<file path="src/rtl/tl_sensor_cond.sv">
// Detector debounce + per-lane saturating queue counters feeding Ta/Tal/Tb/Tbl.
// Define TL_SENSOR_SYNC_EN to add a 2-flop synchronizer on each arr_* input (+2 cycles latency).
module tl_sensor_cond #(
  parameter int DB_CYCLES = 4,
  parameter int CNT_W     = 4
) (
  input  logic             clk,
  input  logic             reset,
  input  logic             arr_a,
  input  logic             arr_al,
  input  logic             arr_b,
  input  logic             arr_bl,
  input  logic             dep_a,
  input  logic             dep_al,
  input  logic             dep_b,
  input  logic             dep_bl,
  output logic             Ta,
  output logic             Tal,
  output logic             Tb,
  output logic             Tbl,
  output logic [CNT_W-1:0] cnt_a,
  output logic [CNT_W-1:0] cnt_al,
  output logic [CNT_W-1:0] cnt_b,
  output logic [CNT_W-1:0] cnt_bl,
  output logic [3:0]       ovf
);

  localparam logic [3:0]       DB_LAST = 4'(DB_CYCLES - 1);
  localparam logic [CNT_W-1:0] CNT_MAX = {CNT_W{1'b1}};

  logic [3:0] arr_in;
  logic [3:0] dep_in;
  logic [3:0] raw;

  assign arr_in = {arr_bl, arr_b, arr_al, arr_a};
  assign dep_in = {dep_bl, dep_b, dep_al, dep_a};

`ifdef TL_SENSOR_SYNC_EN
  logic [3:0] sync1_q;
  logic [3:0] sync2_q;

  always_ff @(posedge clk) begin
    if (reset) begin
      sync1_q <= '0;
      sync2_q <= '0;
    end else begin
      sync1_q <= arr_in;
      sync2_q <= sync1_q;
    end
  end

  assign raw = sync2_q;
`else
  assign raw = arr_in;
`endif

  logic [3:0]       f_q, f_d;
  logic [3:0]       fprev_q;
  logic [3:0]       arr_ev;
  logic [3:0]       ovf_q, ovf_d;
  logic [3:0]       s_q   [4];
  logic [3:0]       s_d   [4];
  logic [CNT_W-1:0] cnt_q [4];
  logic [CNT_W-1:0] cnt_d [4];

  // One arrival per clean rising edge of the debounced level.
  assign arr_ev = f_q & ~fprev_q;

  always_comb begin
    f_d   = f_q;
    ovf_d = ovf_q;
    for (int i = 0; i < 4; i++) begin
      s_d[i]   = s_q[i];
      cnt_d[i] = cnt_q[i];

      if (raw[i] != f_q[i]) begin
        if (s_q[i] == DB_LAST) begin
          f_d[i] = raw[i];
          s_d[i] = '0;
        end else begin
          s_d[i] = s_q[i] + 4'd1;
        end
      end else begin
        s_d[i] = '0;
      end

      // Coincident arrival and departure cancel, even at 0 or full.
      case ({arr_ev[i], dep_in[i]})
        2'b10: begin
          if (cnt_q[i] == CNT_MAX) ovf_d[i] = 1'b1;
          else                     cnt_d[i] = cnt_q[i] + 1'b1;
        end
        2'b01: begin
          if (cnt_q[i] != '0) cnt_d[i] = cnt_q[i] - 1'b1;
        end
        default: ;
      endcase
    end
  end

  always_ff @(posedge clk) begin
    if (reset) begin
      f_q     <= '0;
      fprev_q <= '0;
      ovf_q   <= '0;
      for (int i = 0; i < 4; i++) begin
        s_q[i]   <= '0;
        cnt_q[i] <= '0;
      end
    end else begin
      f_q     <= f_d;
      fprev_q <= f_q;
      ovf_q   <= ovf_d;
      for (int i = 0; i < 4; i++) begin
        s_q[i]   <= s_d[i];
        cnt_q[i] <= cnt_d[i];
      end
    end
  end

  assign cnt_a  = cnt_q[0];
  assign cnt_al = cnt_q[1];
  assign cnt_b  = cnt_q[2];
  assign cnt_bl = cnt_q[3];
  assign Ta     = (cnt_q[0] != '0);
  assign Tal    = (cnt_q[1] != '0);
  assign Tb     = (cnt_q[2] != '0);
  assign Tbl    = (cnt_q[3] != '0);
  assign ovf    = ovf_q;

endmodule

</file>
<file path="config.mk">
export PLATFORM = asap7
export DESIGN_NAME = tl_sensor_cond
export DESIGN_NICKNAME = d
export VERILOG_FILES = /design/src/rtl/tl_sensor_cond.sv
export SDC_FILE = /design/constraint.sdc
export NUM_CORES = 1
export LEC_CHECK = 0
export BUFFER_PORTS_ARGS = -buffer_cell BUFx2_ASAP7_75t_R
export CORE_ASPECT_RATIO = 0.8
export CORE_MARGIN = 2
export CORE_UTILIZATION = 31
export CORNER = TC
export CTS_BUF_LIST = BUFx8_ASAP7_75t_R
export DETAILED_ROUTE_END_ITERATION = 7
export SLEW_MARGIN = 25
export SYNTH_ARGS = -nofsm -noshare
export SYNTH_HDL_FRONTEND = slang
export SYNTH_SLANG_ARGS = --single-unit
</file>
<file path="constraint.sdc">
# times in ps, capacitances in fF
create_clock -name clk -period 277 [get_ports clk]
set_clock_uncertainty 20 [all_clocks]
set_input_delay 27.7 -clock clk [delete_from_list [all_inputs] [get_ports clk]]
set_output_delay 27.7 -clock clk [all_outputs]
set_load 0.5 [all_outputs]
</file>
==> flow_summary.json, run 1 <==
{
  "grt_usage_pct": 3.396,
  "avgSynthCellArea_sq_um": 0.1305,
  "ys_types": 28,
  "htreeDepth": 2,
  "post-route-drc-count": 0,
  "syn_nets": 260,
  "outcome": "finished, final reports clean",
  "dp_hpwl_um": 418.5,
  "rows": 33,
  "yosysSeqAreaShare_pct": 39.96,
  "cts_buffer_depth": 2,
  "fin_crit_ps": 267.4,
  "tightest_slew_ps": 66.98,
  "insertion_delay_ps": 49,
  "arrival_ps": 294,
  "synthCells": 246,
  "reg2reg_depth": 8,
  "final_cell_mix": "DFFHQNx1, BUFx2, INVx1",
  "die-area_sq_um": 201.5,
  "fin_crit_sh_pct": 96.53,
  "grt_max_degree": 17,
  "setup.worst_path.class": "reg -> reg",
  "cts_root_buf": "BUFx8",
  "crit_slowest_cell": "DFFHQNx1",
  "cts_tree": "built",
  "fmax_mhz": 3740,
  "rsz0062_at_grt": "no",
  "setup_viol": 0,
  "grt_pass1_vias": 2034,
  "route.m4.wl_um": 36,
  "synth-seq-cells": 44,
  "p_leak_uw": 0.03610,
  "fillers": 506,
  "worstHoldPathType": "in -> reg",
  "power_density_nw_per_um2": 16930,
  "crit_path_cell_trace": "INVx2, OA21x2, FAx1, INVx1, AND5x1, AO21x1, XNOR2x2, AND2x2",
  "hold_violations": 0,
  "numCtsBuffers": 5,
  "syn_area_sq_um": 32.11,
  "layout-drive-gt1-share_pct": 43.48,
  "n_antenna_cell": 0,
  "wl_m2_um": 238,
  "path_clk_slew_ps": 18,
  "portBuffers": 33,
  "wire_per_inst_um": 1.482,
  "ir_worst_vdd_uv": 5979,
  "first_iter_violations": 30,
  "worstSetupStartpointType": "register",
  "via_per_inst": 5.841,
  "cp_num_buf_inv": 2,
  "finalWorstSetupSlack_ps": 9.611,
  "end_kind": "register",
  "yosysWarnings": 1,
  "critical_path_cell_count": 8,
  "pre_cts_ws_ps": 3.431,
  "coreArea_sq_um": 100.6,
  "place.gp.congestion": 0.4987,
  "routed_wl_um": 541,
  "die_x_um": 15.38,
  "overflow": 0,
  "layout.nets": 312,
  "firstDrtPassIters": 2,
  "highest_layer": "M5",
  "maxSlewHeadroom_pct": 79.07,
  "syn2layout_area_growth_pct": 20.35,
  "fin_total_pwr_uw": 654.3,
  "hold_ws_ps": 3.808,
  "routed-wl-m3_um": 247,
  "crit_family": "simple AND/OR/NAND/NOR gates",
  "vias": 2132,
  "clock_sinks": 44,
  "cp_max_fo": 3,
  "ant_nets": 0,
  "critPathMaxStageDelay_ps": 57,
  "final_common_cell": "DFFHQNx1",
  "whs_path_depth": 3,
  "ios": 34,
  "cp_data_required_time_ps": 303,
  "start_util_pct": 31.93,
  "die_y_um": 13.10,
  "maxCapViolCount": 0,
  "grt_pass1_wl_um": 894,
  "final-max-slew-violation-count": 0
}
layout make-up:
type	instances	area, sq um	share of cell area, %
Inverter	48	2.318	6.000
Timing Repair Buffer	58	4.476	11.58
Sequential cell	44	12.83	33.21
Clock inverter	3	0.2187	0.5660
Multi-Input combinational cell	141	15.99	41.40
Clock buffer	5	0.8748	2.264
Tap cell	66	1.925	4.981
path summary, 6_finish.rpt:
check             slack (ps)          end  startpoint
setup / recovery          10  cnt_q[2][2]  fprev_q[2]
hold / removal             4       ovf[1]       reset
setup reg to reg          10  cnt_q[2][2]  fprev_q[2]
hold reg to reg           33       ovf[0]      ovf[0]
tightest hold or removal path, stage by stage:
cell and delay, ps:
BUFx2 14, BUFx3 30, AOI21x1 13
layer usage:
| metal | vias up | global-route usage, % |
|---|---|---|
| M2 | 1124 | 7.756 |
| M1 | 905 | - |
| M3 | 73 | 6.288 |
| M7 | - | 0 |
| M4 | 30 | 1.666 |
| M5 | 0 | 0.8942 |
| M6 | 0 | 0 |
cells in the mapped netlist:
| master | count | area [sq um] |
|---|---|---|
| AND2x2 | 11 | 0.9623 |
| AND2x4 | 3 | 0.4374 |
| AND3x1 | 10 | 0.8748 |
| AND3x2 | 2 | 0.2041 |
| AND4x1 | 9 | 0.9185 |
| AND5x1 | 4 | 0.4666 |
| AO21x1 | 3 | 0.2624 |
| AO32x1 | 1 | 0.1166 |
| AOI211x1 | 1 | 0.1750 |
| AOI21x1 | 9 | 1.050 |
| BUFx2 | 10 | 0.7290 |
| BUFx3 | 3 | 0.2624 |
| DFFHQNx1 | 44 | 12.83 |
| FAx1 | 4 | 0.8165 |
| INVx1 | 37 | 1.618 |
| INVx2 | 9 | 0.5249 |
| INVx3 | 2 | 0.1458 |
| NAND2x1 | 7 | 0.6124 |
| NOR2x1 | 7 | 0.6124 |
| OA211x2 | 8 | 0.9331 |
| OA21x2 | 6 | 0.6124 |
| OAI21x1 | 6 | 0.6998 |
| OR3x1 | 9 | 0.7873 |
| OR4x1 | 17 | 1.735 |
| OR4x2 | 4 | 0.4666 |
| XNOR2x1 | 3 | 0.5249 |
| XNOR2x2 | 11 | 1.764 |
| XOR2x2 | 6 | 0.9623 |
stage by stage:
stage          util, %  setup TNS (ps)  std cells  instance area, sq um
3_3_place_gp     36.55               0        347                 36.76
2_1_floorplan        -          -1.978        246                 32.19
5_1_grt          38.42               0        365                 38.64
3_5_place_dp     36.55               0        347                 36.76
6_report         38.42               0        365                 38.64
4_1_cts          38.22               0        363                 38.43
registers in the layout, summed over array words and instances, names as in the netlist:
| name | flops |
|---|---|
| s_q | 16 |
| f_q | 4 |
| cnt_q | 16 |
| ovf | 4 |
| fprev_q | 4 |
logic make-up after synthesis:
logic type / Yosys count / synth area share [%]
AND/OR/NAND/NOR: 83 / 25.16
flip-flops: 44 / 39.96
adder cells (fa/ha/maj): 4 / 2.543
AO/OA/AOI/OAI: 34 / 11.99
buffers and inverters: 61 / 10.22
XOR/XNOR: 20 / 10.13
what timing repair did:
item	in CTS	in global routing
gates resized for setup	0	2
setup buffers	0	2
hold buffers	8	0
endpoints found under the setup margin	0	2
endpoints found under the hold margin	8	0
where the power goes:
part           leakage (uW)  total [uW]  internal (uW)  switching, uW
sequential          0.00972         255            229           26.3
clock               0.00142         134           65.8           67.8
combinational        0.0250         265            148            118
total                0.0361         654            442            212
(Power assumes the default switching activity.)
==> run 2, diff against run 1 <==
Settings changed: RECOVER_POWER set to 100.
==> run 2 against run 1 <==
Worst hold slack about the same. Worst setup slack about the same. Clock power hardly changed. Sequential share of layout area increased by 0.18 points. Register-to-register slack is essentially flat. Clock-buffer cell count is the same. Flip-flop and latch count unchanged. Critical path depth is 4 lower. First-iteration DRC count rose by 30%. Power fell by 0.71%. Wire length shrank 0.18%. Critical path type is now reg -> out.
==> flow_summary.json, run 2 (same netlist as run 1, synthesis figures left out) <==
{
  "ios": 34,
  "die_x_um": 15.38,
  "arrival_ps": 220,
  "firstDrtPassIters": 2,
  "p_leak_uw": 0.03538,
  "fillers": 515,
  "grt_usage_pct": 3.396,
  "reg2reg_depth": 8,
  "final_util_pct": 38.22,
  "worstSetupStartpointType": "register",
  "tightest_slew_ps": 67.24,
  "maxSlewHeadroom_pct": 78.99,
  "vias": 2125,
  "r2r_setup_slack_ps": 10,
  "die_y_um": 13.10,
  "rows": 33,
  "fin_cells": 365,
  "start_util_pct": 31.93,
  "insertion_delay_ps": 49,
  "hold_ws_ps": 3.837,
  "crit_start": "cnt_q[1][2]",
  "swShare_pct": 32.21,
  "cp_max_fo": 4,
  "outcome": "finished, final reports clean",
  "syn2layout_area_growth_pct": 19.71,
  "n_antenna_cell": 0,
  "via_per_inst": 5.822,
  "final-max-slew-violation-count": 0,
  "dpl_cell_area_sq_um": 36.76,
  "cts_buffer_depth": 2,
  "crit_end": "Tal",
  "power.switching_uw": 209.3,
  "cts_tree": "built",
  "cts_root_buf": "BUFx8",
  "post-route-drc-count": 0,
  "setup_viol": 0,
  "final_cell_mix": "BUFx2, DFFHQNx1, INVx1",
  "p_clk_share_pct": 20.6,
  "p_seq_share_pct": 38.9,
  "setup.worst_path.class": "reg -> out",
  "htreeDepth": 2,
  "layout.nets": 312,
  "maxCapViolCount": 0,
  "dp_hpwl_um": 418.5,
  "overflow": 0,
  "ir_worst_vdd_uv": 5941,
  "ant_nets": 0,
  "timing.rr.start": "fprev_q[2]",
  "multiInputGateArea_sq_um": 15.99,
  "die-area_sq_um": 201.5,
  "first_iter_violations": 39,
  "grt_max_degree": 17,
  "fin_area_sq_um": 38.43,
  "dp_cells": 347,
  "cp_data_required_time_ps": 229,
  "worstHoldPathType": "in -> reg",
  "grt_pass1_vias": 2034,
  "routed_wl_um": 540,
  "power_density_nw_per_um2": 16900,
  "final_common_cell": "BUFx2",
  "numCtsBuffers": 5,
  "setup_tns_ps": 0,
  "regArea_sq_um": 12.83,
  "hold_violations": 0,
  "wire_per_inst_um": 1.479,
  "rsz0062_at_grt": "no",
  "layout-drive-gt1-share_pct": 40.80,
  "end_kind": "output port",
  "coreArea_sq_um": 100.6,
  "r2r-end": "cnt_q[2][2]",
  "internal-power_uw": 440.3,
  "grt_pass1_wl_um": 894,
  "whs_path_depth": 3,
  "portBuffers": 33,
  "path_clk_slew_ps": 19,
  "fin_crit_ps": 267.3,
  "fmax_mhz": 3740,
  "power_frac_comb_pct": 40.5,
  "fin_crit_sh_pct": 96.51,
  "clock_sinks": 44,
  "top_regs": "cnt_q x16, s_q x16",
  "place.gp.congestion": 0.4987
}
## run 2: cell count changes in the layout (fill, tap and decap cells not counted)
| cell | delta |
|---|---|
| BUFx3 | -6 |
| BUFx2 | +6 |
| INVx1 | +8 |
| INVx2 | -8 |
## run 2: worst min path at each step
| stage | from | endpoint | slack [ps] |
|---|---|---|---|
| 3_5_place_dp | ovf[0] | ovf[0] | 34 |
| 6_report | reset | ovf[1] | 4 |
| 4_1_cts | reset | ovf[1] | 4 |
| 3_3_place_gp | ovf[3] | ovf[3] | 33 |
| 5_1_grt | dep_a | ovf[0] | 5 |
| 2_1_floorplan | dep_a | ovf[0] | 21 |
## run 2: final cells by class
type                            count  area share, %
Multi-Input combinational cell    141          41.62
Sequential cell                    44          33.38
Timing Repair Buffer               58          11.42
Inverter                           48          5.728
Tap cell                           66          5.008
Clock buffer                        5          2.276
Clock inverter                      3         0.5690
## run 2: per-layer routing
metal	global-route usage [%]	up-vias	routed length [um]
M7	0	-	0
M6	0	0	0
M5	0.8942	0	18
M4	1.666	30	37
M3	6.288	75	247
M2	7.756	1115	237
M1	-	905	-
## run 2: worst max-delay path: stages, from the launching register on
cell	delay [ps]
DFFHQNx1	56
BUFx2	28
INVx1	13
OR4x1	48
BUFx2	25
## run 2: power by group through the flow
stage          Sequential, uW  Clock [uW]  Combinational, uW
2_1_floorplan             266           0                196
3_3_place_gp              262           0                265
3_5_place_dp              262           0                267
4_1_cts                   255         136                269
5_1_grt                   255         143                279
6_report                  253         134                263
## run 2: repair_timing
item	4_1_cts	5_1_grt
gates resized for setup	0	2
hold buffers	8	0
endpoints found under the hold margin	8	0
setup buffers	0	2
setup endpoints to repair	0	2
## run 2: stage by stage
| step | setup WS, ps | power, uW |
|---|---|---|
| global route | 0.5713 | 677.0 |
| floorplan | -1.978 | 462.6 |
| global placement | 9.374 | 527.8 |
| detailed placement | 3.431 | 528.5 |
| CTS | 3.442 | 661.0 |
| finish | 9.655 | 649.6 |
==> run 3, diff against run 2 <==
--- a/constraint.sdc
+++ b/constraint.sdc
@@ -5,2 +5,2 @@
 set_output_delay 27.7 -clock clk [all_outputs]
-set_load 0.5 [all_outputs]
+set_load 10 [all_outputs]
==> run 3 against run 2 <==
Clock-buffer cell count rose by 1. Sequential share of layout area shrank 0.33 points. Design area increased by 1.1%. Maximum frequency decreased by 0.62%. Largest power group unchanged.
==> flow_summary.json, run 3 (same netlist as run 1, synthesis figures left out) <==
{
  "outcome": "finished, final reports clean",
  "firstDrtPassIters": 3,
  "final-max-slew-violation-count": 0,
  "grt_usage_pct": 3.529,
  "first_iter_violations": 56,
  "whs_endpoint": "ovf[2]",
  "fin_cells": 366,
  "end_kind": "output port",
  "vias": 2141,
  "p_clk_share_pct": 17.2,
  "cts_buffer_depth": 2,
  "insertion_delay_ps": 48,
  "die_y_um": 13.10,
  "ant_nets": 0,
  "arrival_ps": 221,
  "r2r-end": "cnt_q[2][2]",
  "crit_slowest_cell": "DFFHQNx2",
  "rows": 33,
  "power_frac_comb_pct": 50.2,
  "layout.nets": 313,
  "path_clk_slew_ps": 17,
  "grt_pass1_wl_um": 923,
  "crit_path_cell_trace": "INVx3, OR4x2, BUFx2",
  "rsz0062_at_grt": "yes",
  "hold_violations": 0,
  "dp_cells": 346,
  "overflow": 0,
  "setup_viol": 0,
  "r2r_setup_slack_ps": 8,
  "numCtsBuffers": 5,
  "cp_max_fo": 5,
  "layout-drive-gt1-share_pct": 44.33,
  "fmax_mhz": 3717,
  "n_antenna_cell": 0,
  "cts_root_buf": "BUFx8",
  "cts_tree": "built",
  "die_x_um": 15.38,
  "tightest_slew_ps": 57.30,
  "maxCapViolCount": 0,
  "setup.worst_path.class": "reg -> out",
  "ios": 34,
  "routed_wl_um": 548,
  "ir_worst_vdd_uv": 9589,
  "die-area_sq_um": 201.5,
  "worstSetupStartpointType": "register",
  "clock_sinks": 44,
  "via_per_inst": 5.850,
  "grt_pass1_vias": 2051,
  "worstHoldPathType": "in -> reg",
  "coreArea_sq_um": 100.6,
  "power_density_nw_per_um2": 20610,
  "start_util_pct": 31.93,
  "final_cell_mix": "DFFHQNx1, BUFx2, INVx1",
  "whs_path_depth": 3,
  "fin_crit_ps": 269.0,
  "internal-power_uw": 460.5,
  "grt_max_degree": 18,
  "power.switching_uw": 340.3,
  "wire_per_inst_um": 1.497,
  "portBuffers": 33,
  "dp_hpwl_um": 427.1,
  "top_regs": "cnt_q x16, s_q x16",
  "timing.rr.start": "fprev_q[2]",
  "place.gp.congestion": 0.5139,
  "cp_data_required_time_ps": 229,
  "p_seq_share_pct": 32.6,
  "post-route-drc-count": 0,
  "maxSlewHeadroom_pct": 82.09,
  "swShare_pct": 42.50,
  "worstHoldStart": "reset",
  "final_util_pct": 38.64,
  "syn2layout_area_growth_pct": 21.03,
  "fin_crit_sh_pct": 97.12,
  "critPathMaxStageDelay_ps": 70,
  "htreeDepth": 2,
  "reg2reg_depth": 8,
  "p_leak_uw": 0.03647
}
## run 3: cell types whose count changed in the layout (fill, tap and decap cells not counted), moves of 3 or more
cell,previous run,this run
INVx1,43,34
INVx3,3,6
BUFx3,11,16
INVx2,4,10
BUFx2,47,43
## run 3: cell type report
| class | instances | area, sq um |
|---|---|---|
| fill | 483 | 61.70 |
| multi-input combinational | 141 | 15.99 |
| sequential | 44 | 12.85 |
| timing repair buffer | 59 | 4.534 |
| inverter | 48 | 2.391 |
| tap | 66 | 1.925 |
| clock buffer | 6 | 1.050 |
| clock inverter | 2 | 0.1166 |
## run 3: power groups by stage
stage	clock (uW)	combinational [uW]	sequential (uW)
6_report	138	402	261
4_1_cts	141	402	261
3_5_place_dp	0	395	269
3_3_place_gp	0	394	268
5_1_grt	147	420	263
2_1_floorplan	0	333	268
## run 3: worst max path at each step
stage	endpoint	startpoint	slack [ps]
after CTS	Tbl	cnt_q[3][1]	0.2
after detailed placement	cnt_q[1][2]	fprev_q[1]	2
after floorplan	cnt_q[0][2]	cnt_q[0][2]	-22
after global routing	cnt_q[1][2]	fprev_q[1]	-0.8
after global placement	cnt_q[1][2]	fprev_q[1]	8
final	Tbl	cnt_q[3][1]	8
## run 3: what timing repair did
action / 4_1_cts / 5_1_grt
setup buffers: 1 / 3
hold buffers: 8 / 0
pin swaps: 0 / 1
resized for setup: 0 / 4
hold endpoints to repair: 8 / 0
setup endpoints to repair: 1 / 4
## run 3: worst max-delay path: cells and delay by family, from the launching register on
family	cells	cell delay [ps]
buffers and inverters	2	53
DFF	1	70
and+or+nand+nor	1	48
## run 3: per-stage QoR
| stage | hold WS (ps) | worst slack [ps] | area [sq um] | setup TNS (ps) | total power (uW) |
|---|---|---|---|---|---|
| 2_1_floorplan | 20.75 | -22.17 | 32.35 | -106.9 | 601.2 |
| 3_3_place_gp | 33.04 | 8.272 | 36.77 | 0 | 662.7 |
| 3_5_place_dp | 33.50 | 2.321 | 36.77 | 0 | 663.6 |
| 4_1_cts | 3.714 | 0.2460 | 38.61 | 0 | 803.9 |
| 5_1_grt | 5.918 | -0.7828 | 38.86 | -0.7828 | 830.0 |
| 6_report | 3.529 | 7.987 | 38.86 | 0 | 800.8 |
## run 3: per-layer routing
layer  wire, um  GRT usage, %  vias to the layer above
M4           40         1.428                       35
M7            0             0                        -
M3          250         6.534                       80
M5           24         1.185                        0
M2          232         8.116                     1117
M6            0             0                        0
M1            -             -                      909
